This run uses the ASAP7 PDK with modified .lib files. The gates' delay, capacitance and power values were changed, so the results differ from those of the original ASAP7. The other PDK files (.lef, .gds, wire RC) are unchanged.

`src/rtl/err_loc_collector_pkg.sv`:
```
// Shared definitions for the BCH error-location collector: default sizes
// used across the decoder and the collector state encoding.
package err_loc_collector_pkg;

    localparam int ELC_LOC_WIDTH = 10;
    localparam int ELC_T         = 8;
    localparam int ELC_DEG_WIDTH = 4;

    typedef enum logic [1:0] {
        IDLE    = 2'd0,
        COLLECT = 2'd1,
        CHECK   = 2'd2,
        DRAIN   = 2'd3
    } state_e;

endpackage

```
`src/rtl/err_loc_regfile.sv`:
```
// Small T-entry register file holding captured error locations.
// Single synchronous write port, single asynchronous read port, contents
// are not reset.
module err_loc_regfile #(
    parameter int LOC_WIDTH  = 10,
    parameter int DEPTH      = 8,
    parameter int ADDR_WIDTH = 3
) (
    input  logic                  clk,
    input  logic                  wr_en,
    input  logic [ADDR_WIDTH-1:0] wr_addr,
    input  logic [LOC_WIDTH-1:0]  wr_data,
    input  logic [ADDR_WIDTH-1:0] rd_addr,
    output logic [LOC_WIDTH-1:0]  rd_data
);

    logic [LOC_WIDTH-1:0] mem_q [DEPTH];

    // Capture one location per write strobe; no reset so it maps to plain RAM-like flops.
    always_ff @(posedge clk) begin
        if (wr_en) begin
            mem_q[wr_addr] <= wr_data;
        end
    end

    assign rd_data = mem_q[rd_addr];

endmodule

```
`src/rtl/err_loc_collector.sv`:
```
// Collects Chien-search root positions during a sweep, checks the root count
// against the ELP degree, and streams the locations out on success.
module err_loc_collector
    import err_loc_collector_pkg::*;
#(
    parameter int LOC_WIDTH = ELC_LOC_WIDTH,
    parameter int T         = ELC_T,
    parameter int DEG_WIDTH = ELC_DEG_WIDTH
) (
    input  logic                 clk,
    input  logic                 in_ctr_Arst_n,
    input  logic                 in_ctr_Srst,
    input  logic                 in_ctr_en,
    input  logic                 in_ctr_init,
    input  logic [DEG_WIDTH-1:0] in_elp_deg,
    input  logic                 in_ctr_valid,
    input  logic [LOC_WIDTH-1:0] in_loc,
    input  logic                 in_ctr_done,
    input  logic                 in_rd_ready,
    output logic                 out_valid,
    output logic [LOC_WIDTH-1:0] out_loc,
    output logic                 out_last,
    output logic                 out_dec_done,
    output logic                 out_dec_fail,
    output logic [DEG_WIDTH-1:0] out_err_cnt,
    output logic                 out_busy
);

    localparam int                   ADDR_WIDTH = (T > 1) ? $clog2(T) : 1;
    localparam logic [DEG_WIDTH-1:0] T_CNT      = DEG_WIDTH'(T);

    state_e               state_q, state_d;
    logic [DEG_WIDTH-1:0] cnt_q, cnt_d;
    logic [DEG_WIDTH-1:0] rd_q, rd_d;
    logic [DEG_WIDTH-1:0] deg_q, deg_d;
    logic                 ovf_q, ovf_d;
    logic                 fail_q, fail_d;
    logic                 done_q, done_d;

    logic                 wr_en;
    logic [LOC_WIDTH-1:0] rd_data;
    logic [DEG_WIDTH-1:0] last_idx;
    logic                 check_fail;

    assign last_idx   = cnt_q - DEG_WIDTH'(1);
    assign check_fail = ovf_q || (cnt_q != deg_q);

    err_loc_regfile #(
        .LOC_WIDTH  (LOC_WIDTH),
        .DEPTH      (T),
        .ADDR_WIDTH (ADDR_WIDTH)
    ) u_regfile (
        .clk     (clk),
        .wr_en   (wr_en),
        .wr_addr (cnt_q[ADDR_WIDTH-1:0]),
        .wr_data (in_loc),
        .rd_addr (rd_q[ADDR_WIDTH-1:0]),
        .rd_data (rd_data)
    );

    // Next-state logic: sync clear, then freeze, then init, then per-state sweep/check/drain.
    always_comb begin
        state_d = state_q;
        cnt_d   = cnt_q;
        rd_d    = rd_q;
        deg_d   = deg_q;
        ovf_d   = ovf_q;
        fail_d  = fail_q;
        done_d  = done_q;
        wr_en   = 1'b0;

        if (in_ctr_Srst) begin
            state_d = IDLE;
            cnt_d   = '0;
            rd_d    = '0;
            deg_d   = '0;
            ovf_d   = 1'b0;
            fail_d  = 1'b0;
            done_d  = 1'b0;
        end else if (in_ctr_en) begin
            done_d = 1'b0;
            if (in_ctr_init) begin
                deg_d   = in_elp_deg;
                cnt_d   = '0;
                rd_d    = '0;
                ovf_d   = 1'b0;
                fail_d  = 1'b0;
                state_d = COLLECT;
            end else begin
                case (state_q)
                    IDLE: begin
                        state_d = IDLE;
                    end
                    COLLECT: begin
                        if (in_ctr_valid) begin
                            if (cnt_q < T_CNT) begin
                                wr_en = 1'b1;
                                cnt_d = cnt_q + DEG_WIDTH'(1);
                            end else begin
                                ovf_d = 1'b1;
                            end
                        end
                        if (in_ctr_done) begin
                            state_d = CHECK;
                        end
                    end
                    CHECK: begin
                        fail_d  = check_fail;
                        done_d  = 1'b1;
                        state_d = (!check_fail && (cnt_q != '0)) ? DRAIN : IDLE;
                    end
                    DRAIN: begin
                        if (in_rd_ready) begin
                            if (rd_q == last_idx) begin
                                state_d = IDLE;
                            end else begin
                                rd_d = rd_q + DEG_WIDTH'(1);
                            end
                        end
                    end
                    default: begin
                        state_d = IDLE;
                    end
                endcase
            end
        end
    end

    // State, counters and verdict registers with asynchronous active-low reset.
    always_ff @(posedge clk or negedge in_ctr_Arst_n) begin
        if (!in_ctr_Arst_n) begin
            state_q <= IDLE;
            cnt_q   <= '0;
            rd_q    <= '0;
            deg_q   <= '0;
            ovf_q   <= 1'b0;
            fail_q  <= 1'b0;
            done_q  <= 1'b0;
        end else begin
            state_q <= state_d;
            cnt_q   <= cnt_d;
            rd_q    <= rd_d;
            deg_q   <= deg_d;
            ovf_q   <= ovf_d;
            fail_q  <= fail_d;
            done_q  <= done_d;
        end
    end

    assign out_valid    = (state_q == DRAIN);
    assign out_loc      = out_valid ? rd_data : '0;
    assign out_last     = out_valid && (rd_q == last_idx);
    assign out_dec_done = done_q;
    assign out_dec_fail = fail_q;
    assign out_err_cnt  = cnt_q;
    assign out_busy     = (state_q != IDLE);

endmodule

```
`config.mk`:
```
export PLATFORM = asap7
export DESIGN_NAME = err_loc_collector
export DESIGN_NICKNAME = d
export VERILOG_FILES = /design/src/rtl/err_loc_collector_pkg.sv /design/src/rtl/err_loc_regfile.sv /design/src/rtl/err_loc_collector.sv
export SDC_FILE = /design/constraint.sdc
export NUM_CORES = 1
export LEC_CHECK = 0
export ABC_AREA = 1
export BUFFER_PORTS_ARGS = -buffer_cell BUFx2_ASAP7_75t_R
export CAP_MARGIN = 20
export CORE_MARGIN = 1
export CORE_UTILIZATION = 50
export CORNER = WC
export CTS_CLUSTER_SIZE = 28
export DETAILED_ROUTE_END_ITERATION = 10
export HOLD_SLACK_MARGIN = 3.0
export PLACE_DENSITY = 0.7
export SLEW_MARGIN = 20
export SYNTH_ARGS = -nofsm -noshare
export SYNTH_HDL_FRONTEND = slang
export SYNTH_SLANG_ARGS = --single-unit
export WC_NLDM_LIB_FILES = /design/modified/asap7sc7p5t_AO_RVT_SS_nldm_211120.lib /design/modified/asap7sc7p5t_INVBUF_RVT_SS_nldm_220122.lib /design/modified/asap7sc7p5t_OA_RVT_SS_nldm_211120.lib /design/modified/asap7sc7p5t_SIMPLE_RVT_SS_nldm_211120.lib /design/modified/asap7sc7p5t_SEQ_RVT_SS_nldm_220123.lib
```
`constraint.sdc`:
```
# times in ps, capacitances in fF
create_clock -name clk -period 965 [get_ports clk]
set_clock_uncertainty 15 [all_clocks]
set_input_delay 48.25 -clock clk [delete_from_list [all_inputs] [get_ports clk]]
set_output_delay 48.25 -clock clk [all_outputs]
set_load 1 [all_outputs]
```
`asap7_excerpts/config.mk`:
```
# Some lines of asap7/config.mk
# The design's config.mk overrides what is set with ?=.
export DONT_USE_CELLS          = *x1p*_ASAP7* *xp*_ASAP7*
export DONT_USE_CELLS          += SDF* ICG*
export IO_PLACER_H             ?= M4
export IO_PLACER_V             ?= M5
export PLACE_DENSITY ?= 0.60
export MIN_ROUTING_LAYER       ?= M2
export MIN_CLK_ROUTING_LAYER   ?= M4
export MAX_ROUTING_LAYER       ?= M7
```
`asap7_excerpts/tech.lef`:
```
# Some lines of asap7/lef/asap7_tech_1x_201209.lef
LAYER M2
  TYPE ROUTING ;
  DIRECTION HORIZONTAL ;
  WIDTH 0.018 ;
  PITCH 0.045 0.036 ;
END M2
LAYER M3
  TYPE ROUTING ;
  DIRECTION VERTICAL ;
  PITCH 0.036 ;
  WIDTH 0.018 ;
END M3
LAYER M4
  TYPE ROUTING ;
  DIRECTION HORIZONTAL ;
  PITCH 0.048 ;
  WIDTH 0.024 ;
END M4
LAYER M5
  TYPE ROUTING ;
  DIRECTION VERTICAL ;
  PITCH 0.048 ;
  WIDTH 0.024 ;
END M5
LAYER M6
  TYPE ROUTING ;
  DIRECTION HORIZONTAL ;
  PITCH 0.064 ;
  WIDTH 0.032 ;
END M6
LAYER M7
  TYPE ROUTING ;
  DIRECTION VERTICAL ;
  PITCH 0.064 ;
  WIDTH 0.032 ;
  TYPE ROUTING ;
  DIRECTION VERTICAL ;
END M7
# Some lines of asap7/lef/asap7sc7p5t_28_R_1x_220121a.lef
SITE asap7sc7p5t
  CLASS CORE ;
  SIZE 0.054 BY 0.270 ;
END asap7sc7p5t
```
`asap7_excerpts/setRC.tcl`:
```
# Some lines of asap7/setRC.tcl
# kohm/um and fF/um, for estimates until the routed wires are extracted.
set_layer_rc -layer M2 -resistance 4.62311E-02 -capacitance 1.84542E-01
set_layer_rc -layer M3 -resistance 3.63251E-02 -capacitance 1.53955E-01
set_layer_rc -layer M4 -resistance 2.03083E-02 -capacitance 1.89434E-01
set_layer_rc -layer M5 -resistance 1.93005E-02 -capacitance 1.71593E-01
set_layer_rc -layer M6 -resistance 1.18619E-02 -capacitance 1.76146E-01
set_layer_rc -layer M7 -resistance 1.25311E-02 -capacitance 1.47030E-01
set_wire_rc -signal -resistance 3.23151E-02 -capacitance 1.73323E-01
set_wire_rc -clock -resistance 5.13971E-02 -capacitance 1.44549E-01
```
`asap7_excerpts/modified/cells.lib`:
```
/* modified .lib: these are not the original PDK's values */
/* Excerpt of the modified library that the flow read. Cells: for some kinds of gate, the type with
   the most total area after synthesis (run 1). It also covers part of the worst setup path after
   layout (run 1). Delay tables are given for some arcs of that path, cut to the rows and columns
   near its slews and loads. Of an arc's conditions, only those that set its delay on the path are
   kept. Further tables are examples, with their first few index points only. Units and nominal
   conditions, the same in each file, are given once. Everything else is left out. */
/* /design/modified/asap7sc7p5t_AO_RVT_SS_nldm_211120.lib (modified) */
library (asap7sc7p5t_AO_RVT_SS_nldm_211120) {
  delay_model : table_lookup;
  capacitive_load_unit (1,ff);
  leakage_power_unit : "1pW";
  time_unit : "1ps";
  voltage_unit : "1V";
  input_threshold_pct_fall : 50;
  input_threshold_pct_rise : 50;
  nom_voltage : 0.63;
  output_threshold_pct_fall : 50;
  output_threshold_pct_rise : 50;
  slew_lower_threshold_pct_fall : 10;
  slew_lower_threshold_pct_rise : 10;
  slew_upper_threshold_pct_fall : 90;
  slew_upper_threshold_pct_rise : 90;
  lu_table_template (delay_template_7x7_x1) {
    variable_1 : input_net_transition;
    variable_2 : total_output_net_capacitance;
  }
  cell (AO221x1_ASAP7_75t_R) {
    area : 0.1458;
    leakage_power () {
      value : 931.59;
    }
    pin (Y) {
      direction : output;
      function : "(A1 * A2) + (B1 * B2) + (C)";
      timing () {
        related_pin : "A1";
        timing_sense : positive_unate;
        timing_type : combinational;
        cell_rise (delay_template_7x7_x1) {
          index_1 ("5, 10");
          index_2 ("0.72, 1.44");
          values ( \
            "75.4182, 87.2467", \
            "78.3675, 90.2221" \
          );
        }
      }
    }
    pin (A1) {
      direction : input;
      capacitance : 0.463384;
    }
    pin (A2) {
      direction : input;
      capacitance : 0.428948;
    }
    pin (B1) {
      direction : input;
      capacitance : 0.512675;
    }
    pin (B2) {
      direction : input;
      capacitance : 0.478125;
    }
    pin (C) {
      direction : input;
      capacitance : 0.474769;
    }
  }
}
/* /design/modified/asap7sc7p5t_INVBUF_RVT_SS_nldm_220122.lib (modified) */
library (asap7sc7p5t_INVBUF_RVT_SS_nldm_211120) {
  lu_table_template (delay_template_7x7_x1) {
    variable_1 : input_net_transition;
    variable_2 : total_output_net_capacitance;
  }
  cell (BUFx2_ASAP7_75t_R) {
    area : 0.0729;
    leakage_power () {
      value : 1489.86;
    }
    pin (Y) {
      direction : output;
      function : "A";
    }
    pin (A) {
      direction : input;
      capacitance : 0.49637;
    }
  }
  cell (BUFx3_ASAP7_75t_R) {
    area : 0.08748;
    pin (Y) {
      direction : output;
      function : "A";
      timing () {
        related_pin : "A";
        timing_sense : positive_unate;
        timing_type : combinational;
        cell_rise (delay_template_7x7_x1) {
          index_1 ("20, 40");
          index_2 ("1.44, 2.88, 5.76");
          values ( \
            "43.1575, 49.0946, 59.7393", \
            "53.8193, 59.8247, 70.4216" \
          );
        }
      }
    }
    pin (A) {
      direction : input;
      capacitance : 0.575953;
    }
  }
  cell (INVx1_ASAP7_75t_R) {
    area : 0.04374;
    leakage_power () {
      value : 777.874;
    }
    pin (Y) {
      direction : output;
      function : "!A";
      timing () {
        related_pin : "A";
        timing_sense : negative_unate;
        timing_type : combinational;
        cell_rise (delay_template_7x7_x1) {
          index_1 ("20, 40, 80");
          index_2 ("0.72, 1.44, 2.88");
          values ( \
            "21.5982, 28.4409, 41.6282", \
            "28.6381, 38.0932, 52.4062", \
            "37.9565, 51.1221, 70.8921" \
          );
        }
      }
    }
    pin (A) {
      direction : input;
      capacitance : 0.457225;
    }
  }
}
/* /design/modified/asap7sc7p5t_OA_RVT_SS_nldm_211120.lib (modified) */
library (asap7sc7p5t_OA_RVT_SS_nldm_211120) {
  lu_table_template (delay_template_7x7_x1) {
    variable_1 : input_net_transition;
    variable_2 : total_output_net_capacitance;
  }
  power_lut_template (power_template_7x7_x1) {
    variable_1 : input_transition_time;
    variable_2 : total_output_net_capacitance;
  }
  cell (OAI21x1_ASAP7_75t_R) {
    area : 0.11664;
    leakage_power () {
      value : 2138.32;
    }
    pin (Y) {
      direction : output;
      function : "(!A1 * !A2) + (!B)";
      timing () {
        related_pin : "A1";
        timing_sense : negative_unate;
        timing_type : combinational;
        cell_rise (delay_template_7x7_x1) {
          index_1 ("5, 10, 20");
          index_2 ("0.72, 1.44");
          values ( \
            "21.4592, 28.0994", \
            "23.4625, 30.0712", \
            "27.7587, 34.384" \
          );
        }
      }
      internal_power () {
        related_pin : "B";
        when : "(!A1 * A2)";
        rise_power (power_template_7x7_x1) {
          index_1 ("5, 10");
          index_2 ("0.72, 1.44");
          values ( \
            "0.231679, 0.234577", \
            "0.227561, 0.230453" \
          );
        }
      }
    }
    pin (A1) {
      direction : input;
      capacitance : 1.01796;
    }
    pin (A2) {
      direction : input;
      capacitance : 0.865623;
    }
    pin (B) {
      direction : input;
      capacitance : 1.15588;
    }
  }
}
/* /design/modified/asap7sc7p5t_SIMPLE_RVT_SS_nldm_211120.lib (modified) */
library (asap7sc7p5t_SIMPLE_RVT_SS_nldm_211120) {
  lu_table_template (delay_template_7x7_x1) {
    variable_1 : input_net_transition;
    variable_2 : total_output_net_capacitance;
  }
  power_lut_template (power_template_7x7_x1) {
    variable_1 : input_transition_time;
    variable_2 : total_output_net_capacitance;
  }
  cell (AND2x2_ASAP7_75t_R) {
    area : 0.08748;
    leakage_power () {
      value : 2168.12;
    }
    pin (Y) {
      direction : output;
      function : "(A * B)";
      timing () {
        related_pin : "A";
        timing_sense : positive_unate;
        timing_type : combinational;
        cell_rise (delay_template_7x7_x1) {
          index_1 ("5, 10, 20");
          index_2 ("1.44, 2.88, 5.76");
          values ( \
            "54.68, 65.6439, 84.9547", \
            "57.4354, 68.394, 87.7183", \
            "62.4975, 73.4218, 92.7402" \
          );
        }
      }
    }
    pin (A) {
      direction : input;
      capacitance : 0.393796;
    }
    pin (B) {
      direction : input;
      capacitance : 0.431541;
    }
  }
  cell (NAND2x1_ASAP7_75t_R) {
    area : 0.08748;
    leakage_power () {
      value : 999.502;
    }
    pin (Y) {
      direction : output;
      function : "(!A) + (!B)";
      timing () {
        related_pin : "A";
        timing_sense : negative_unate;
        timing_type : combinational;
        cell_fall (delay_template_7x7_x1) {
          index_1 ("20, 40, 80");
          index_2 ("0.72, 1.44, 2.88");
          values ( \
            "21.5836, 26.6163, 36.0246", \
            "26.9397, 32.9714, 43.6727", \
            "34.2888, 42.2565, 55.3912" \
          );
        }
      }
      internal_power () {
        related_pin : "B";
        rise_power (power_template_7x7_x1) {
          index_1 ("5, 10");
          index_2 ("0.72, 1.44");
          values ( \
            "0.126964, 0.130935", \
            "0.121749, 0.126722" \
          );
        }
      }
    }
    pin (A) {
      direction : input;
      capacitance : 0.906401;
    }
    pin (B) {
      direction : input;
      capacitance : 0.905955;
    }
  }
  cell (NOR2x1_ASAP7_75t_R) {
    area : 0.08748;
    leakage_power () {
      value : 770.942;
    }
    pin (Y) {
      direction : output;
      function : "(!A * !B)";
      timing () {
        related_pin : "A";
        timing_sense : negative_unate;
        timing_type : combinational;
        cell_rise (delay_template_7x7_x1) {
          index_1 ("5, 10");
          index_2 ("0.72, 1.44");
          values ( \
            "25.6582, 34.2144", \
            "28.6613, 37.281" \
          );
        }
      }
    }
    pin (A) {
      direction : input;
      capacitance : 0.959009;
    }
    pin (B) {
      direction : input;
      capacitance : 0.974767;
    }
  }
  cell (OR3x1_ASAP7_75t_R) {
    area : 0.08748;
    leakage_power () {
      value : 1273.84;
    }
    pin (Y) {
      direction : output;
      function : "(A) + (B) + (C)";
      timing () {
        related_pin : "C";
        timing_sense : positive_unate;
        timing_type : combinational;
        cell_fall (delay_template_7x7_x1) {
          index_1 ("10, 20, 40, 80");
          index_2 ("0.72, 1.44");
          values ( \
            "85.9094, 96.6366", \
            "89.8022, 100.513", \
            "96.9253, 107.623", \
            "108.372, 119.488" \
          );
        }
      }
    }
    pin (A) {
      direction : input;
      capacitance : 0.450327;
    }
    pin (B) {
      direction : input;
      capacitance : 0.41894;
    }
    pin (C) {
      direction : input;
      capacitance : 0.419368;
    }
  }
  cell (TIEHIx1_ASAP7_75t_R) {
    area : 0.04374;
    leakage_power () {
      value : 0.857675;
    }
    pin (H) {
      direction : output;
      function : "1";
    }
  }
  cell (XOR2x2_ASAP7_75t_R) {
    area : 0.16038;
    leakage_power () {
      value : 2435.73;
    }
    pin (Y) {
      direction : output;
      function : "(A * !B) + (!A * B)";
      timing () {
        related_pin : "B";
        timing_sense : positive_unate;
        timing_type : combinational;
        when : "!A";
        cell_fall (delay_template_7x7_x1) {
          index_1 ("10, 20, 40, 80");
          index_2 ("1.44, 2.88");
          values ( \
            "58.8021, 66.7066", \
            "62.1844, 70.0903", \
            "69.3218, 77.2483", \
            "81.6227, 89.6936" \
          );
        }
      }
    }
    pin (A) {
      direction : input;
      capacitance : 0.881145;
    }
    pin (B) {
      direction : input;
      capacitance : 0.937202;
    }
  }
}
/* /design/modified/asap7sc7p5t_SEQ_RVT_SS_nldm_220123.lib (modified) */
library (asap7sc7p5t_SEQ_RVT_SS_nldm_220123) {
  lu_table_template (delay_template_7x7) {
    variable_1 : input_net_transition;
    variable_2 : total_output_net_capacitance;
  }
  power_lut_template (passive_power_template_7x1) {
    variable_1 : input_transition_time;
  }
  cell (DFFASRHQNx1_ASAP7_75t_R) {
    area : 0.37908;
    pin (QN) {
      direction : output;
      function : "IQN";
      timing () {
        related_pin : "CLK";
        timing_sense : non_unate;
        timing_type : rising_edge;
        cell_fall (delay_template_7x7) {
          index_1 ("40, 80, 160");
          index_2 ("2.88, 5.76");
          values ( \
            "205.934, 242.274", \
            "225.498, 261.875", \
            "253.216, 289.599" \
          );
        }
      }
    }
    pin (CLK) {
      direction : input;
      capacitance : 0.360205;
    }
    pin (D) {
      direction : input;
      capacitance : 0.438083;
    }
    pin (RESETN) {
      direction : input;
      capacitance : 0.584341;
    }
    pin (SETN) {
      direction : input;
      capacitance : 0.85192;
    }
    ff (IQN,IQNN) {
      clear : "!SETN";
      clocked_on : "CLK";
      next_state : "!D";
      preset : "!RESETN";
    }
  }
  cell (DFFHQNx1_ASAP7_75t_R) {
    area : 0.2916;
    leakage_power () {
      value : 2487.11;
    }
    pin (QN) {
      direction : output;
      function : "IQN";
    }
    pin (CLK) {
      direction : input;
      capacitance : 0.37071;
      internal_power () {
        when : "(!D * !QN)";
        fall_power (passive_power_template_7x1) {
          index_1 ("5, 10");
          values ( \
            "0.514484, 0.512087" \
          );
        }
      }
    }
    pin (D) {
      direction : input;
      capacitance : 0.435523;
    }
    ff (IQN,IQNN) {
      clocked_on : "CLK";
      next_state : "!D";
    }
  }
}
```
(results with the modified .lib)
# Word-level counts from Yosys, hierarchy flattened
# Memory sizes are Yosys's and may differ from the RTL's.
# Cells that the tools add are included.
[totals]
memories = 1
out_inout_bits = 19
register_bits = 17
in_bits = 22
mem_bits_rw = 80
[memory_table]
columns = ["name", "depth", "word_bits", "rd", "rd_clocked_by_memory_dff", "wr", "line", "text"]
rows = [
  ["u_regfile.mem_q", 8, 10, 1, 0, 1, "err_loc_regfile.sv:17", "logic [LOC_WIDTH-1:0] mem_q [DEPTH];"],
]
[op_classes]
eq_ne = 10
magnitude_cmp = 1
muxes = 46
n_reduce_logical = 21
addsub = 3
[ops]
columns = ["op", "count"]
rows = [
  ["two-way mux 4 bit", 15],
  ["two-way mux 1 bit", 22],
  ["nonzero test 3 bit", 6],
  ["AND reduction 4 bit", 4],
  ["two-way mux 2 bit", 7],
  ["two-way mux 10 bit", 1],
  ["adder 4 x 1 -> 4 bit, second input constant", 2],
  ["!= test 4 bit, second input constant", 2],
  ["case mux 2 bit (4 select lines)", 1],
  ["!= test 3 bit, second input constant", 2],
  ["nonzero test 2 bit", 3],
  ["== test 2 bit, second input constant", 2],
  ["== test 4 bit", 1],
  ["less-than comparator 4 bit, second input constant", 1],
  ["!= test 4 x 3 -> 1 bit, second input constant", 1],
  ["!= test 4 bit", 1],
  ["AND reduction 2 bit", 2],
  ["nonzero test 4 bit", 1],
  ["subtractor 4 x 1 -> 4 bit, second input constant", 1],
  ["== test 2 x 1 -> 1 bit, second input constant", 1],
  ["logical AND 1 bit", 2],
  ["logical NOT 2 bit", 1],
  ["logical NOT 1 bit", 1],
  ["logical OR 1 bit", 1],
]

# Longest topological paths before layout
# Gate-level depths: netlist (run 1).
[logic_depth]
depth_word = 9
depth_mapped = 10

# Hierarchy
# A second synthesis (run 1) with hierarchy kept.
[unflattened]
hier_cells = 735
area_unflattened_um2 = 85.905
[modules_own_cells]
columns = ["module", "instances", "area_per_inst_um2", "cells_each"]
rows = [
  ["err_loc_regfile", 1, 64.094, 552],
  ["err_loc_collector", 1, 21.812, 183],
]

# Least setup slack after synthesis (run 1)
# No wires, ideal clock.
[synth_timing]
path_kind = "flip-flop to flip-flop"
start = "register cnt_q[1], in the netlist out_err_cnt[1]"
end = "register rd_q[0]"
period_less_slack_ps = 804.5
path_slack_ps = 160.5
path_stages_with_launch = 11
setup_time_ps = 75.7
t_arrival_ps = 713.8
cell_sequence = "DFFASRHQNx1 BUFx12f XOR2x2 XOR2x2 NAND3x1 INVx1 NAND2x1 NAND2x1 NAND2x1 INVx1 OAI21x1"
[synth_via]
elab_chain_len = 4
[synth_lines]
columns = ["item", "line", "text"]
rows = [
  ["start: declaration", "err_loc_collector.sv:33", "logic [DEG_WIDTH-1:0] cnt_q, cnt_d;"],
  ["start signal: assignment", "err_loc_collector.sv:141", "cnt_q <= cnt_d;"],
  ["subtractor 4 x 1 -> 4 bit", "err_loc_collector.sv:45", "assign last_idx = cnt_q - DEG_WIDTH'(1);"],
  ["== test 4 bit", "err_loc_collector.sv:114", "if (rd_q == last_idx) begin"],
  ["!= test 3 bit (no line)", "n/a", ""],
  ["AND reduction 4 bit (no line)", "n/a", ""],
  ["end signal: assignment", "err_loc_collector.sv:142", "rd_q <= rd_d;"],
  ["end: declaration", "err_loc_collector.sv:34", "logic [DEG_WIDTH-1:0] rd_q, rd_d;"],
]
# Every way passes these cells.
# A chain may end at the register's enable or synchronous reset.

# Worst setup path in the final report (run 1)
[layout_timing]
start = "register cnt_q[0], in the netlist out_err_cnt[0]"
end = "output port out_last"
[layout_via]
elab_chain_len = 3
[layout_lines]
columns = ["item", "line", "text"]
rows = [
  ["subtractor 4 x 1 -> 4 bit", "err_loc_collector.sv:45", ""],
  ["== test 4 bit", "err_loc_collector.sv:152", "assign out_last = out_valid && (rd_q == last_idx);"],
  ["logical AND 1 bit", "err_loc_collector.sv:152", ""],
  ["end: declaration", "err_loc_collector.sv:22", "output logic out_last,"],
]
# Every way passes these cells.

# Cells and area after synthesis (run 1), for the excerpt's cell types
[synth_cell_usage]
columns = ["cell_type", "count", "total_area_um2"]
rows = [
  ["DFFHQNx1", 80, 23.328],
  ["OAI21x1", 87, 10.148],
  ["NAND2x1", 96, 8.398],
  ["DFFASRHQNx1", 17, 6.444],
  ["INVx1", 91, 3.980],
  ["NOR2x1", 25, 2.187],
  ["BUFx2", 28, 2.041],
  ["AO221x1", 10, 1.458],
  ["XOR2x2", 9, 1.443],
  ["OR3x1", 14, 1.225],
  ["BUFx3", 11, 0.962],
  ["AND2x2", 3, 0.262],
  ["TIEHIx1", 1, 0.044],
  ["other types (17)", 131, 14.974],
  ["total", 603, 76.895],
]

# Slew, load and delay along the final worst setup path (run 1)
# Loads are pin plus wire capacitance. Wire resistance can move a delay away from a plain table lookup.
[layout_launch]
path_kind = "flip-flop to output port"
launch_clock_arrival_ps = 156.2
[layout_path_arcs]
columns = ["cell_type", "arc", "edges", "input_wire_delay_ps", "input_slew_ps", "fanout", "load_fF", "cell_delay_ps", "t_out_ps"]
rows = [
  ["DFFASRHQNx1", "CLK -> QN", "rise -> fall", 0.0, 56.5, 4, 3.76, 224.9, 381.1],
  ["BUFx6f", "A -> Y", "fall -> fall", 0.3, 123.9, 4, 4.30, 87.5, 468.9],
  ["XOR2x2", "B -> Y", "fall -> fall", 0.3, 31.1, 2, 1.73, 67.7, 536.8],
  ["XOR2x2", "A -> Y", "fall -> rise", 0.2, 35.0, 1, 1.54, 81.6, 618.6],
  ["NAND3x1", "A -> Y", "rise -> fall", 0.2, 30.8, 1, 0.83, 24.7, 643.5],
  ["INVx1", "A -> Y", "fall -> rise", 0.1, 28.8, 1, 0.98, 27.6, 671.2],
  ["NAND2x1", "A -> Y", "rise -> fall", 0.0, 32.1, 3, 2.08, 34.9, 706.1],
  ["OR3x1", "C -> Y", "fall -> fall", 0.3, 39.7, 1, 0.71, 96.6, 803.1],
  ["INVx1", "A -> Y", "fall -> rise", 0.1, 40.7, 1, 0.72, 28.8, 832.0],
  ["BUFx3", "A -> Y", "rise -> rise", 0.1, 32.6, 1, 1.15, 48.7, 880.7],
]
[layout_capture]
t_arrival_ps = 880.8
t_required_ps = 901.7
path_slack_ps = 20.9

(results with the modified .lib)
==> impl_metrics.env, run 1 <==
export IMPL_status="completed"
export IMPL_synthCells=603
export IMPL_cp_startpoint="out_err_cnt[0]"
export IMPL_worst_path_largest_cell_delay_ps=225
export IMPL_num_fill_cells=813
export IMPL_finalCriticalPeriod_ps=944.1
export IMPL_worstSetupPathType="flop to output pin"
export IMPL_setup_viol=0
export IMPL_die_w_um=14.40
export IMPL_end_kind="output pin"
export IMPL_vias=5368
export IMPL_antenna_cells=0
export IMPL_p_leak_uw=1.044
export IMPL_yosysTopAreaCell="DFFHQNx1"
export IMPL_rows=45
export IMPL_cp_depth=9
export IMPL_max_vdd_ir_drop_mv=0.6769
export IMPL_final_common_cell="NAND2x1"
export IMPL_fin_ws_ps=20.93
export IMPL_cts_root_buf="BUFx4"
export IMPL_cts_sinks=97
export IMPL_place_ws_ps=114.8
export IMPL_antenna_left=0
export IMPL_ys_seq_area_frac=0.3872
export IMPL_layout_drive_gt1_share=0.3394
export IMPL_htree_levels=3
export IMPL_worstRegToRegCells=12
export IMPL_dpl_instance_area_um2=80.86
export IMPL_power_per_cell_area_mw_per_mm2=2104
export IMPL_crit_slowest_cell="DFFASRHQNx1"
export IMPL_grt_usage=0.08843
export IMPL_layout_cells_non_filler=800
export IMPL_yosysTopAreaCellShare=0.3034
export IMPL_hold_path_class="input port to flop"
export IMPL_hold_viol_final=0
export IMPL_grt_pass1_vias=4818
export IMPL_area_delta_synth_final_pct=13.88
export IMPL_final_cell_mix="96 x NAND2x1, 93 x BUFx2, 92 x INVx1, 87 x OAI21x1, 80 x DFFHQNx1"
export IMPL_cp_num_buf_inv=4
export IMPL_wl_per_cell_um=1.840
export IMPL_die_area_um2=207.4
export IMPL_cp_max_fo=4
export IMPL_tritoncts="built"
export IMPL_grt_pass1_wl_um=2363
export IMPL_wirelength_um=1472
export IMPL_post_route_drc_count=0
export IMPL_holdPathStages=4
export IMPL_final_nets=728
export IMPL_final_cell_area_um2=87.57
export IMPL_slew_violations=0
export IMPL_crit_arrival_ps=881
export IMPL_cp_cell_sequence="BUFx6f, XOR2x2, XOR2x2, NAND3x1, INVx1, NAND2x1, OR3x1, INVx1, BUFx3"
export IMPL_gp_congestion=0.5438
export IMPL_fmax_mhz=1059
export IMPL_worstMarginPinSlew_ps=238.9
export IMPL_ioPinCount=41
export IMPL_hpwl_um=1022
export IMPL_path_delay_family="flip-flops"
export IMPL_netlist_area_um2=76.90
export IMPL_ys_seq_elements=97
export IMPL_max_slew_margin=0.2535
export IMPL_maxCapViolCount=0
export IMPL_vias_per_cell=6.710
export IMPL_core_area_um2=150.2
export IMPL_rsz0062_at_grt="yes"
export IMPL_clk_latency_ps=158
export IMPL_fin_crit_sh=0.9783
export IMPL_synthDistinctLibCells=30
export IMPL_drtIter0Drc=76
export IMPL_cts_clk_slew_worst_paths_ps=59
export IMPL_initial_core_util=0.5118
export IMPL_io_buffers=40
export IMPL_postLayoutCoreUtil=0.5828
export IMPL_ys_warn_count=1
export IMPL_grt_overflow_total=0
export IMPL_die_h_um=14.40
export IMPL_cp_required_ps=902
export IMPL_firstDrtPassIters=4
export IMPL_dpl_cell_count=724
export IMPL_reg2reg_from="out_err_cnt[0]"
export IMPL_synth_area_top_cells="DFFHQNx1 30%, OAI21x1 13%, NAND2x1 11%, DFFASRHQNx1 8.4%, INVx1 5.2%"
export IMPL_syn_avg_cell_area_um2=0.1275
export IMPL_hp_start="in_ctr_Srst"
export IMPL_grt_max_degree=42
export IMPL_power_total_uw=184.2
export IMPL_start_kind="flop"
export IMPL_numCtsBuffers=9
export IMPL_clockBufferDepth=2
power breakdown:
group / switching [uW] / total [uW] / leakage, uW / internal (uW)
sequential: 2.61 / 108 / 0.204 / 105
clock: 26.3 / 47.8 / 0.0274 / 21.4
combinational: 14.1 / 29.0 / 0.813 / 14.0
total: 43.0 / 184 / 1.04 / 140
metrics by stage:
stage	hold WS, ps	TNS [ps]
global route	3.543	-9.890
finish	12.92	0
CTS	3.313	0
global placement	48.74	0
detailed placement	50.38	0
floorplan	-16.75	0
worst paths after layout:
path | endpoint | slack [ps]
min | rd_q[1] | 13
max reg2reg | state_q[1] | 68
max in group asynchronous | deg_q[2] | 850
max | out_last | 21
min reg2reg | u_regfile.mem_q[5][2] | 142
min in group asynchronous | state_q[1] | 17
logic make-up after synthesis:
| logic type | Yosys count | share of synthesized area |
|---|---|---|
| AOI/OAI and AO/OA | 184 | 0.2704 |
| xor gates and xnor gates | 11 | 0.02294 |
| buffers and inverters | 151 | 0.1174 |
| DFF | 97 | 0.3872 |
| other | 1 | 0.0005688 |
| and+or+nand+nor | 159 | 0.2016 |
final cells by class:
cell class,count,area (um2),share of cell area
inverter,106,4.899,0.05594
sequential,97,29.77,0.3400
clock buffer,12,1.764,0.02015
tap,90,2.624,0.02997
timing repair buffer,121,9.579,0.1094
tie,17,0.7436,0.008492
clock inverter,3,0.1312,0.001499
multi-input combinational,354,38.05,0.4346
Yosys cell counts (all sizes together):
library cell,n
XNOR2,2
XOR2,9
OA21,31
AND2,4
OA211,30
AO32,2
OR3,14
AO22,1
NAND3,15
BUF,45
INV,106
NOR2,26
DFFASRHQN,17
DFFHQN,80
OAI21,87
AND3,2
TIEHI,1
NAND2,98
AO221,10
AO21,23
sequential cells by signal, summed over array words and instances, names as in the netlist:
| name | count |
|---|---|
| u_regfile.mem_q | 80 |
| deg_q | 4 |
| out_err_cnt | 4 |
| rd_q | 4 |
| state_q | 2 |
| out_dec_done | 1 |
| out_dec_fail | 1 |
| ovf_q | 1 |
tightest hold or removal path, stage by stage:
cell and delay (ps):
BUFx2 54, NOR2x2 84, OAI21x1 31, OAI21x1 24
layer usage:
| layer | wire (um) | vias to the layer above | GRT usage |
|---|---|---|---|
| M1 | - | 2116 | - |
| M2 | 611 | 2915 | 0.2229 |
| M3 | 682 | 299 | 0.1622 |
| M4 | 135 | 38 | 0.01743 |
| M5 | 43 | 0 | 0.03020 |
| M6 | 0 | 0 | 0 |
| M7 | 0 | - | 0 |
repair_timing:
action	in CTS	in global routing
hold endpoints to repair	98	17
pin swaps	0	2
hold buffers	47	7
gates resized for setup	0	7
setup buffers	4	3
setup endpoints to repair	11	11
Note: power is estimated with default switching activity, not from simulation.
==> inputs of run 2 (changes only) <==
CORE_MARGIN = 1.5   (was 1)
SKIP_LAST_GASP = 1   (was default)
clock period = 1080 ps   (was 965 ps; I/O delays follow)
(results with the modified .lib)
==> impl_metrics.env, run 2 (synthesis gave the netlist of run 1 again) <==
export IMPL_cp_cell_sequence="INVx1, NOR2x1, BUFx3, NAND2x1, INVx1, OR3x1, OA211x2, BUFx2"
export IMPL_wl_per_cell_um=1.980
export IMPL_htree_levels=3
export IMPL_cp_required_ps=1011
export IMPL_top_register="u_regfile.mem_q"
export IMPL_cts_resized=0
export IMPL_die_w_um=15.40
export IMPL_final_cell_area_um2=86.63
export IMPL_antenna_left=0
export IMPL_start_kind="flop"
export IMPL_final_common_cell="NAND2x1"
export IMPL_worst_path_largest_cell_delay_ps=208
export IMPL_cp_common_cell="INVx1"
export IMPL_die_area_um2=237.2
export IMPL_crit_slowest_cell="DFFASRHQNx1"
export IMPL_fin_hold_ws_ps=11.46
export IMPL_power_total_uw=172.2
export IMPL_layout_drive_gt1_share=0.3290
export IMPL_ioPinCount=41
export IMPL_seq_power_share=0.559
export IMPL_power_per_cell_area_mw_per_mm2=1988
export IMPL_core_area_um2=150.2
export IMPL_hpwl_um=1070
export IMPL_max_vdd_ir_drop_mv=0.5799
export IMPL_worstSetupPathType="flop to output pin"
export IMPL_cts_root_buf="BUFx4"
export IMPL_grt_pass1_vias=4858
export IMPL_ff2ff_setup_slack_ps=125
export IMPL_regArea_um2=29.77
export IMPL_sw_frac_of_total=0.2311
export IMPL_numCtsBuffers=9
export IMPL_rows=45
export IMPL_grt_max_degree=43
export IMPL_timing_rr_end="rd_q[3]"
export IMPL_slew_violations=0
export IMPL_area_delta_synth_final_pct=12.67
export IMPL_cts_clk_slew_worst_paths_ps=65
export IMPL_vias=5383
export IMPL_fmax_mhz=962.3
export IMPL_reg2reg_from="out_err_cnt[1]"
export IMPL_hold_viol_final=0
export IMPL_dpl_instance_area_um2=80.51
export IMPL_num_fill_cells=760
export IMPL_initial_core_util=0.5118
export IMPL_power_frac_comb=0.147
export IMPL_cts_sinks=97
export IMPL_hp_start="in_loc[2]"
export IMPL_cp_max_fo=20
export IMPL_setup_tns_ps=0
export IMPL_p_leak_uw=1.024
export IMPL_status="completed"
export IMPL_io_buffers=40
export IMPL_fin_crit_sh=0.9622
export IMPL_clkPwrFrac=0.294
export IMPL_holdPathStages=4
export IMPL_antenna_cells=0
export IMPL_finalCriticalPeriod_ps=1039
export IMPL_maxCapViolCount=0
export IMPL_setup_viol=0
export IMPL_grt_pass1_wl_um=2481
export IMPL_p_switching_uw=39.80
export IMPL_multiInputGateArea_um2=38.05
export IMPL_vias_per_cell=6.849
export IMPL_wirelength_um=1556
export IMPL_final_nets=713
export IMPL_internal_power_uw=131.4
export IMPL_clockBufferDepth=2
export IMPL_tritoncts="built"
export IMPL_grt_usage=0.08024
export IMPL_firstDrtPassIters=4
export IMPL_gp_congestion=0.5544
export IMPL_die_h_um=15.40
export IMPL_final_cell_mix="96 x NAND2x1, 90 x INVx1, 87 x OAI21x1, 87 x BUFx2, 80 x DFFHQNx1"
export IMPL_path_delay_family="buffers and inverters"
export IMPL_end_kind="output pin"
export IMPL_rsz0062_at_grt="no"
export IMPL_crit_arrival_ps=970
export IMPL_worstMarginPinSlew_ps=241.5
export IMPL_hold_path_class="input port to flop"
export IMPL_worstRegToRegCells=10
export IMPL_max_slew_margin=0.2453
export IMPL_post_route_drc_count=0
export IMPL_hold_end="u_regfile.mem_q[3][2]"
export IMPL_largest_reg_flops=80
export IMPL_grt_overflow_total=0
export IMPL_drtIter0Drc=135
export IMPL_clk_latency_ps=160
export IMPL_cp_num_buf_inv=4
-- run 2: area by class of cell --
type | count | share of cell area
multi-input cells | 354 | 0.4392
repair buffers | 106 | 0.09374
inverters | 106 | 0.05638
clock inverters | 2 | 0.001346
flip-flops and latches | 97 | 0.3437
tie cells | 17 | 0.008583
well taps | 90 | 0.03029
clock buffers | 14 | 0.02676
-- run 2: how the worst max path moves through the flow --
| stage | start | to | slack (ps) | cells after the start |
|---|---|---|---|---|
| after CTS | rd_q[0] | out_loc[0] | 13 | 8 |
| after floorplan | out_err_cnt[1] | rd_q[0] | 275 | 10 |
| after global placement | out_err_cnt[1] | rd_q[2] | 155 | 10 |
| after detailed placement | out_err_cnt[1] | rd_q[3] | 135 | 10 |
| final | rd_q[0] | out_loc[9] | 41 | 8 |
| after global routing | rd_q[0] | out_loc[0] | 11 | 8 |
-- run 2: power by group through the flow --
| stage | combinational (uW) | sequential, uW | clock (uW) |
|---|---|---|---|
| detailed placement | 22.8 | 100 | 0 |
| floorplan | 19.6 | 99.4 | 0 |
| global route | 26.6 | 96.5 | 53.6 |
| finish | 25.4 | 96.3 | 50.6 |
| CTS | 24.8 | 96.3 | 50.9 |
| global placement | 22.7 | 99.9 | 0 |
-- run 2: stage by stage --
stage	worst slack (ps)	util	std cells
floorplan	275.5	-	619
detailed placement	134.8	0.5359	720
global route	11.12	0.5766	786
finish	40.79	0.5766	786
global placement	155.5	0.5358	720
CTS	13.33	0.5739	781
-- run 2: worst min-delay path: cells and delay by family --
family                 cells  cell delay, ps
buffers and inverters      3             136
AOI/OAI and AO/OA          1              55
-- run 2: layer usage --
| metal | global-route usage | part of all wire | routed length (um) |
|---|---|---|---|
| M4 | 0.01624 | 0.085 | 132 |
| M2 | 0.1954 | 0.41 | 634 |
| M5 | 0.02371 | 0.028 | 44 |
| M7 | 0 | 0 | 0 |
| M3 | 0.1547 | 0.48 | 744 |
| M6 | 0 | 0 | 0 |
-- run 2: timing repair --
item | in CTS | in global routing
hold buffers | 45 | 2
setup buffers | 0 | 3
endpoints found under the setup margin | 0 | 5
endpoints found under the hold margin | 98 | 2
==> inputs of run 3 (changes only) <==
CORE_UTILIZATION = 40   (was 50)
PLACE_DENSITY = default   (was 0.7)
(results with the modified .lib)
==> impl_metrics.env, run 3 (synthesis gave the netlist of run 1 again) <==
export IMPL_hpwl_um=1090
export IMPL_power_per_cell_area_mw_per_mm2=1969
export IMPL_core_area_um2=186.6
export IMPL_max_vdd_ir_drop_mv=0.6950
export IMPL_path_delay_family="buffers and inverters"
export IMPL_numCtsBuffers=9
export IMPL_ioPinCount=41
export IMPL_fin_ws_ps=42.61
export IMPL_antenna_cells=0
export IMPL_wirelength_um=1522
export IMPL_largest_reg_flops=80
export IMPL_drtIter0Drc=154
export IMPL_die_w_um=16.86
export IMPL_vias=5264
export IMPL_num_fill_cells=969
export IMPL_rsz0062_at_grt="no"
export IMPL_status="completed"
export IMPL_worstSetupPathType="flop to output pin"
export IMPL_die_area_um2=284.4
export IMPL_cts_clk_slew_worst_paths_ps=63
export IMPL_antenna_left=0
export IMPL_end_kind="output pin"
export IMPL_clk_latency_ps=160
export IMPL_final_nets=724
export IMPL_worst_path_largest_cell_delay_ps=220
export IMPL_gp_congestion=0.5460
export IMPL_grt_pass1_wl_um=2415
export IMPL_post_route_drc_count=0
export IMPL_io_buffers=40
export IMPL_crit_arrival_ps=968
export IMPL_vias_per_cell=6.523
export IMPL_start_kind="flop"
export IMPL_regArea_um2=29.77
export IMPL_setup_viol=0
export IMPL_final_cell_mix="96 x NAND2x1, 96 x BUFx2, 91 x INVx1, 87 x OAI21x1, 80 x DFFHQNx1"
export IMPL_initial_core_util=0.4120
export IMPL_worstMarginPinSlew_ps=233.2
export IMPL_cts_resized=0
export IMPL_rows=50
export IMPL_cts_root_buf="BUFx4"
export IMPL_multiInputGateArea_um2=38.05
export IMPL_cp_common_cell="INVx1"
export IMPL_grt_overflow_total=0
export IMPL_firstDrtPassIters=4
export IMPL_p_leak_uw=1.035
export IMPL_setup_tns_ps=0
export IMPL_maxCapViolCount=0
export IMPL_finalCriticalPeriod_ps=1037
export IMPL_max_slew_margin=0.2714
export IMPL_slew_violations=0
export IMPL_clockBufferDepth=2
export IMPL_die_h_um=16.86
export IMPL_grt_max_degree=41
export IMPL_wl_per_cell_um=1.886
export IMPL_cts_sinks=97
export IMPL_tritoncts="built"
export IMPL_cp_num_buf_inv=4
export IMPL_layout_drive_gt1_share=0.3380
export IMPL_htree_levels=3
export IMPL_power_total_uw=173.1
export IMPL_fmax_mhz=964.0
export IMPL_place_ws_ps=191.9
export IMPL_hold_viol_final=0
export IMPL_hold_path_class="input port to asynchronous set/reset pin"
export IMPL_fin_crit_sh=0.9605
export IMPL_top_register="u_regfile.mem_q"
export IMPL_crit_slowest_cell="DFFASRHQNx1"
export IMPL_cp_max_fo=20
export IMPL_cp_required_ps=1011
export IMPL_grt_pass1_vias=4880
export IMPL_cp_cell_sequence="INVx1, NOR2x1, BUFx3, NAND2x1, INVx1, OR3x1, OA211x2, BUFx2"
export IMPL_area_delta_synth_final_pct=14.30
export IMPL_grt_usage=0.06615
==> run 3: cell types whose count changed in the layout (fill, tap and decap cells not counted) <==
cell	change
BUFx10	+2
BUFx2	+9
BUFx3	+3
BUFx6f	-1
BUFx8	-3
CKINVDCx5p33	+1
INVx1	+1
INVx2	-1
==> run 3: repair_timing <==
action | CTS | global route
hold endpoints to repair | 98 | 23
hold buffers | 46 | 8
setup buffers | 2 | 0
endpoints found under the setup margin | 7 | 0
==> run 3: routing by layer <==
metal  up-vias  GRT usage  wire length (um)
M5           0    0.01269                30
M6           0          0                 0
M2        2922     0.1564               657
M4          34    0.01918               107
M3         199     0.1321               727
M1        2109          -                 -
M7           -          0                 0
==> run 3: per-stage QoR <==
stage          cell area [um2]  hold slack, ps    util  instances
5_1_grt                  87.89           6.802  0.4709        807
4_1_cts                  86.90           7.397  0.4656        794
3_5_place_dp             80.73           56.82  0.4326        730
2_1_floorplan            77.59          -11.00       -        619
3_3_place_gp             80.73           55.92  0.4326        730
6_report                 87.89           15.72  0.4709        807
==> run 3: final cells by class <==
| type | instances | share of cell area |
|---|---|---|
| Timing Repair Buffer | 117 | 0.1012 |
| Tap cell | 100 | 0.03318 |
| Inverter | 106 | 0.05541 |
| Sequential cell | 97 | 0.3388 |
| Clock buffer | 13 | 0.02505 |
| Clock inverter | 3 | 0.004977 |
| Multi-Input combinational cell | 354 | 0.4330 |
| Tie cell | 17 | 0.008461 |
==> run 3: power by group <==
| group | switching [uW] | total, uW | internal (uW) |
|---|---|---|---|
| combinational | 12.2 | 25.4 | 12.3 |
| clock | 26.1 | 51.4 | 25.3 |
| sequential | 2.46 | 96.3 | 93.6 |
| total | 40.8 | 173 | 131 |
==> run 3: path summary, 6_finish.rpt <==
check	startpoint	to	slack [ps]	cells after the start
max	rd_q[0]	out_loc[7]	43	8
min	in_ctr_Arst_n	out_dec_done	16	5
max reg2reg	out_err_cnt[0]	u_regfile.mem_q[6][1]	165	9
min reg2reg	u_regfile.mem_q[5][0]	u_regfile.mem_q[5][0]	142	3
max in group asynchronous	in_ctr_Arst_n	rd_q[1]	966	5
min in group clk	in_ctr_init	rd_q[1]	19	5
==> run 3: worst register-to-register path: cells and delay by family, from the launching register on <==
family,cells,stage delay (ps)
buffers and inverters,5,410
AND/OR/NAND/NOR,3,213
flip-flops,1,202
AO/OA/AOI/OAI,1,30
